File: config.mk
export PLATFORM = asap7
export DESIGN_NAME = pipe_tag_ctrl
export DESIGN_NICKNAME = d
export VERILOG_FILES = /design/src/rtl/pipe_tag_ctrl.sv
export SDC_FILE = /design/constraint.sdc
export NUM_CORES = 1
export LEC_CHECK = 0
export ABC_AREA = 0
export BUFFER_PORTS_ARGS = -buffer_cell BUFx2_ASAP7_75t_R
export CELL_PAD_IN_SITES_DETAIL_PLACEMENT = 1
export CELL_PAD_IN_SITES_GLOBAL_PLACEMENT = 1
export CORE_AREA = 1.2 1.2 9.8 10
export CORNER = WC
export CTS_BUF_LIST = BUFx4_ASAP7_75t_R BUFx8_ASAP7_75t_R BUFx16f_ASAP7_75t_R
export DETAILED_ROUTE_END_ITERATION = 12
export DIE_AREA = 0 0 11 11.2
export GPL_ROUTABILITY_DRIVEN = 0
export PLACE_DENSITY_LB_ADDON = 0.1
export SETUP_SLACK_MARGIN = 40.0
export SYNTH_ARGS = -nofsm -noshare
export SYNTH_HDL_FRONTEND = slang
export SYNTH_SLANG_ARGS = --single-unit
File: constraint.sdc
# times in ps, capacitances in fF
create_clock -name clk -period 515 [get_ports clk]
set_input_delay 25.75 -clock clk [delete_from_list [all_inputs] [get_ports clk]]
set_output_delay 25.75 -clock clk [all_outputs]
set_load 2 [all_outputs]
File: src/rtl/pipe_tag_ctrl.sv
// Pipeline tag controller: carries {rf_we, wR, opcode} tags through the
// ID/EX, EX/MEM and MEM/WB registers, handles load-use stalls, branch
// flushes and data-memory wait states, and counts stall cycles.
module pipe_tag_ctrl #(
    parameter logic [6:0] OPCODE_LW  = 7'b0000011,
    parameter logic [6:0] OPCODE_NOP = 7'b0010011
) (
    input  logic        clk,
    input  logic        rst,
    input  logic        id_valid,
    input  logic        id_rf_we,
    input  logic [4:0]  id_wR,
    input  logic [6:0]  id_opcode,
    input  logic        load_use_hazard,
    input  logic        branch_taken,
    input  logic        mem_req,
    input  logic        mem_ready,
    output logic        rf_we_from_ex,
    output logic [4:0]  wR_from_ex,
    output logic [6:0]  opcode_from_ex,
    output logic        rf_we_from_mem,
    output logic [4:0]  wR_from_mem,
    output logic        rf_we_from_wb,
    output logic [4:0]  wR_from_wb,
    output logic        pc_stall,
    output logic        ifid_stall,
    output logic        ifid_flush,
    output logic        mem_wait,
    output logic [15:0] stall_cnt
);

    typedef enum logic [0:0] {
        ST_RUN  = 1'b0,
        ST_WAIT = 1'b1
    } state_t;

    state_t      state_r;
    state_t      state_next_s;
    logic        freeze_s;
    logic        flush_req_s;
    logic        stall_s;
    logic        branch_pending_r;
    logic        ex_rf_we_next_s;
    logic [4:0]  ex_wR_next_s;
    logic [6:0]  ex_opcode_next_s;

    // Memory freeze and front-end control decode.
    always_comb begin
        freeze_s    = mem_req & ~mem_ready;
        flush_req_s = branch_taken | branch_pending_r;
        stall_s     = freeze_s | (load_use_hazard & ~flush_req_s);
        pc_stall    = stall_s;
        ifid_stall  = stall_s;
        ifid_flush  = flush_req_s & ~freeze_s;
    end

    // Next ID/EX tag: flush beats load-use, invalid ID slots become bubbles.
    // OPCODE_LW passes through like any other opcode so the consumer can spot
    // a load sitting in EX.
    always_comb begin
        ex_rf_we_next_s  = 1'b0;
        ex_wR_next_s     = 5'd0;
        ex_opcode_next_s = OPCODE_NOP;
        if (flush_req_s) begin
            ex_rf_we_next_s  = 1'b0;
            ex_wR_next_s     = 5'd0;
            ex_opcode_next_s = OPCODE_NOP;
        end else if (load_use_hazard) begin
            ex_rf_we_next_s  = 1'b0;
            ex_wR_next_s     = 5'd0;
            ex_opcode_next_s = OPCODE_NOP;
        end else if (id_valid) begin
            ex_rf_we_next_s  = id_rf_we;
            ex_wR_next_s     = id_wR;
            ex_opcode_next_s = (id_opcode == OPCODE_LW) ? OPCODE_LW : id_opcode;
        end else begin
            ex_rf_we_next_s  = 1'b0;
            ex_wR_next_s     = 5'd0;
            ex_opcode_next_s = OPCODE_NOP;
        end
    end

    // RUN/WAIT next-state logic; mem_wait reflects the WAIT state.
    always_comb begin
        state_next_s = state_r;
        mem_wait     = (state_r == ST_WAIT);
        case (state_r)
            ST_RUN: begin
                if (freeze_s) begin
                    state_next_s = ST_WAIT;
                end else begin
                    state_next_s = ST_RUN;
                end
            end
            ST_WAIT: begin
                if (mem_ready) begin
                    state_next_s = ST_RUN;
                end else begin
                    state_next_s = ST_WAIT;
                end
            end
            default: begin
                state_next_s = ST_RUN;
            end
        endcase
    end

    // FSM state register.
    always_ff @(posedge clk or posedge rst) begin
        if (rst) begin
            state_r <= ST_RUN;
        end else begin
            state_r <= state_next_s;
        end
    end

    // Remember a branch resolved during a freeze until the pipe unfreezes.
    always_ff @(posedge clk or posedge rst) begin
        if (rst) begin
            branch_pending_r <= 1'b0;
        end else if (freeze_s) begin
            branch_pending_r <= branch_pending_r | branch_taken;
        end else begin
            branch_pending_r <= 1'b0;
        end
    end

    // Tag pipeline: freeze holds ID/EX and EX/MEM and drains a bubble into WB.
    always_ff @(posedge clk or posedge rst) begin
        if (rst) begin
            rf_we_from_ex  <= 1'b0;
            wR_from_ex     <= 5'd0;
            opcode_from_ex <= OPCODE_NOP;
            rf_we_from_mem <= 1'b0;
            wR_from_mem    <= 5'd0;
            rf_we_from_wb  <= 1'b0;
            wR_from_wb     <= 5'd0;
        end else if (freeze_s) begin
            rf_we_from_wb  <= 1'b0;
            wR_from_wb     <= 5'd0;
        end else begin
            rf_we_from_ex  <= ex_rf_we_next_s;
            wR_from_ex     <= ex_wR_next_s;
            opcode_from_ex <= ex_opcode_next_s;
            rf_we_from_mem <= rf_we_from_ex;
            wR_from_mem    <= wR_from_ex;
            rf_we_from_wb  <= rf_we_from_mem;
            wR_from_wb     <= wR_from_mem;
        end
    end

    // Saturating count of stalled cycles.
    always_ff @(posedge clk or posedge rst) begin
        if (rst) begin
            stall_cnt <= 16'd0;
        end else if (stall_s && (stall_cnt != 16'hFFFF)) begin
            stall_cnt <= stall_cnt + 16'd1;
        end else begin
            stall_cnt <= stall_cnt;
        end
    end

endmodule
==> summary.txt <==
Grt M3 use -> 12.6%
Final hold violations -> 0
Cell Rows -> 32
Worst slew pin tran -> 216 ps
Vias in the first global route -> 2149
Max VDD drop -> 1.53 mV
Area growth syn-to-layout -> 32.8%
Slew HR -> 32.6%
Setup TNS -> 0 ps
Die width -> 11 um
Layout cell share with drive strength beyond 1 -> 43.3%
Routed Antenna Nets -> 0
Number of remaining DRC errors -> 0
Setup violators final -> 0
Capturing point of the worst reg2reg path -> stall_cnt[11]$_DFFE_PP0P_
Tcrit/Tclk final -> 84.3%
Most common cell after layout, fill and taps aside -> BUFx2
Cell count after synthesis -> 197
Max_cap viols -> 0
First-pass GRT wire length -> 1000 um
CP Class -> register to register
Commonest cells after routing, fill and taps aside -> 94 x BUFx2, 50 x INVx1, 43 x DFFASRHQNx1, 43 x TIEHIx1, 11 x AO32x1
Routed len/inst -> 1.55 um
FILL cells -> 557
Max Clock Skew -> 5.54 ps
Core Region -> 73.7 sq um
Synth unique cells -> 27
GRT Total Usage -> 6.32%
CTS sink count -> 43
Hold Path Sink -> branch_pending_r$_DFF_PP0_
Leakage power -> 361 nW
M2 Track Usage GR -> 13.0%
M4 usage -> 2.94%
Hold slack -> 6.00 ps
Crit path cell chain -> OR4x2 > OR4x1 > AND4x2 > XNOR2x2
Nets -> 340
Initial Util -> 40.4%
Die Area -> 123 sq um
Overflow after GRT -> 0
Root buffer cell -> BUFx4
Avg Cell Area, Syn -> 0.151 sq um
Max Freq -> 2300 MHz
DRT Pass-1 Iters -> 2
Via count -> 2129
Status -> completed
H-Tree Depth -> 2
Hold path depth -> 3
Worst-path clk slew -> 37 ps
Critical Path Slowest Stage Cell -> DFFASRHQNx1
Clock period minus worst slack -> 434 ps
Grt peak-use layer -> M2
Initial DRC count -> 61
Ant diodes -> 0
CP max stage delay -> 120 ps
CTS tree -> built
Crit path required time -> 568 ps
Crit Path Max Fanout -> 12
IO Pins -> 65
DPL Wire Length -> 444 um
Drt total wl -> 596 um
Pin count of the biggest net entering global routing -> 32
DR WL M4 -> 54 um
CP arrival -> 487 ps
M3 Routed Length -> 294 um
Synth Register Bits -> 43
Vias/cell -> 5.53
Reg-to-reg startpoint -> stall_cnt[2]$_DFFE_PP0P_
Worst-skew pair later-pin latency -> 81 ps
Endpoint class of the critical path -> register
CTS Buf Count -> 5
HP Class -> input port to register
Bufs on Longest Clock Path -> 2
Max Transition Viols Final -> 0
Critical path launch point type -> register
Seq/Total Area, Yosys -> 54.7%
Die Ht -> 11.2 um
DRT M2 WL -> 219 um
Post-CTS Setup Inserts -> 0
Port bufs -> 64
YS warnings -> 1
RSZ-0062 raised after global routing -> no
Power Dens Cells -> 5980 nW/um^2
Worst R2R Setup Slack -> 81 ps
Hold Startpoint -> branch_taken
Synth Cell Area -> 29.8 sq um
Reg2reg path depth -> 4
==> synthesized netlist by cell type <==
| master | count | share of area [%] |
|---|---|---|
| AND2x2 | 7 | 2.1 |
| AND3x1 | 2 | 0.59 |
| AND3x2 | 4 | 1.4 |
| AND4x1 | 2 | 0.69 |
| AND4x2 | 7 | 2.7 |
| AND5x1 | 2 | 0.78 |
| AO21x1 | 6 | 1.8 |
| AO21x2 | 1 | 0.34 |
| AO32x1 | 11 | 4.3 |
| AOI21x1 | 1 | 0.39 |
| AOI22x1 | 3 | 1.5 |
| BUFx2 | 16 | 3.9 |
| BUFx3 | 2 | 0.59 |
| BUFx4f | 1 | 0.39 |
| BUFx6f | 1 | 0.49 |
| DFFASRHQNx1 | 43 | 55 |
| INVx1 | 51 | 7.5 |
| NAND2x2 | 1 | 0.49 |
| NOR2x1 | 5 | 1.5 |
| NOR3x1 | 1 | 0.54 |
| OA21x2 | 9 | 3.1 |
| OR3x1 | 1 | 0.29 |
| OR4x1 | 2 | 0.69 |
| OR4x2 | 3 | 1.2 |
| TIEHIx1 | 1 | 0.15 |
| XNOR2x1 | 10 | 5.9 |
| XNOR2x2 | 4 | 2.2 |
==> layout make-up <==
cell class | instances | area, sq um | area share (%)
Inverter | 51 | 2.25 | 5.67
Clock buffer | 6 | 0.685 | 1.73
Sequential cell | 43 | 16.3 | 41.2
Tie cell | 43 | 1.88 | 4.75
Timing Repair Buffer | 94 | 6.85 | 17.3
Tap cell | 64 | 1.87 | 4.72
Clock inverter | 2 | 0.131 | 0.332
Multi-Input combinational cell | 82 | 9.61 | 24.3
==> timing repair <==
| item | 4_1_cts | 5_1_grt |
|---|---|---|
| resized for setup | 0 | 0 |
| endpoints found under the hold margin | 41 | 0 |
| hold buffers | 28 | 0 |
==> where the power goes <==
group / switching, W / total, W / internal, W / leakage, nW
combinational: 0.0000426 / 0.0000873 / 0.0000444 / 248
sequential: 0.0000190 / 0.000105 / 0.0000859 / 99.8
clock: 0.0000244 / 0.0000443 / 0.0000199 / 13.3
total: 0.0000861 / 0.000237 / 0.000150 / 361
==> worst max-delay path, delay by kind of cell, from the launching register on <==
family	cells	cell delay, ps
flops	1	120
xor+xnor	1	42
simple gates	3	242
==> layer usage <==
metal,part of all wire (%),vias up
M1,-,805
M2,37,1170
M3,49,114
M4,9.1,40
M5,4.5,0
M6,0,0
M7,0,-
==> worst max path at each step <==
stage | from | endpoint | slack [ps] | cells after the start
6_report | stall_cnt[2]$_DFFE_PP0P_ | stall_cnt[11]$_DFFE_PP0P_ | 81 | 4
3_5_place_dp | stall_cnt[2]$_DFFE_PP0P_ | stall_cnt[11]$_DFFE_PP0P_ | 88 | 4
5_1_grt | stall_cnt[2]$_DFFE_PP0P_ | stall_cnt[10]$_DFFE_PP0P_ | 72 | 4
2_1_floorplan | stall_cnt[2]$_DFFE_PP0P_ | stall_cnt[1]$_DFFE_PP0P_ | 133 | 5
3_3_place_gp | stall_cnt[2]$_DFFE_PP0P_ | stall_cnt[11]$_DFFE_PP0P_ | 94 | 4
4_1_cts | stall_cnt[2]$_DFFE_PP0P_ | stall_cnt[11]$_DFFE_PP0P_ | 81 | 4
==> sequential cells by signal (all words and copies together) (netlist names) <==
register          cells
stall_cnt            16
wR_from_mem           5
mem_wait              1
rf_we_from_mem        1
rf_we_from_wb         1
branch_pending_r      1
wR_from_wb            5
opcode_from_ex        7
wR_from_ex            5
rf_we_from_ex         1
==> stage by stage <==
step / power [W] / utilization (%) / setup slack [ps] / instances / area, sq um
2_1_floorplan: 0.000166 / - / 133 / 239 / 31.6
3_3_place_gp: 0.000192 / 49.8 / 94.5 / 349 / 36.7
3_5_place_dp: 0.000193 / 49.8 / 87.7 / 349 / 36.7
4_1_cts: 0.000239 / 53.7 / 80.5 / 385 / 39.6
5_1_grt: 0.000248 / 53.7 / 72.0 / 385 / 39.6
6_report: 0.000237 / 53.7 / 80.8 / 385 / 39.6
==> cells by family (layout without fill, tap and decap cells) <==
| logic type | count (synthesis) | after routing | synth area share (%) |
|---|---|---|---|
| xor gates and xnor gates | 14 | 14 | 8.03 |
| buffers and inverters | 71 | 153 | 12.9 |
| other | 1 | 43 | 0.147 |
| AOI/OAI and AO/OA | 31 | 31 | 11.4 |
| and+or+nand+nor | 37 | 37 | 12.9 |
| DFF | 43 | 43 | 54.7 |
Power figures use the tool's default switching activity.
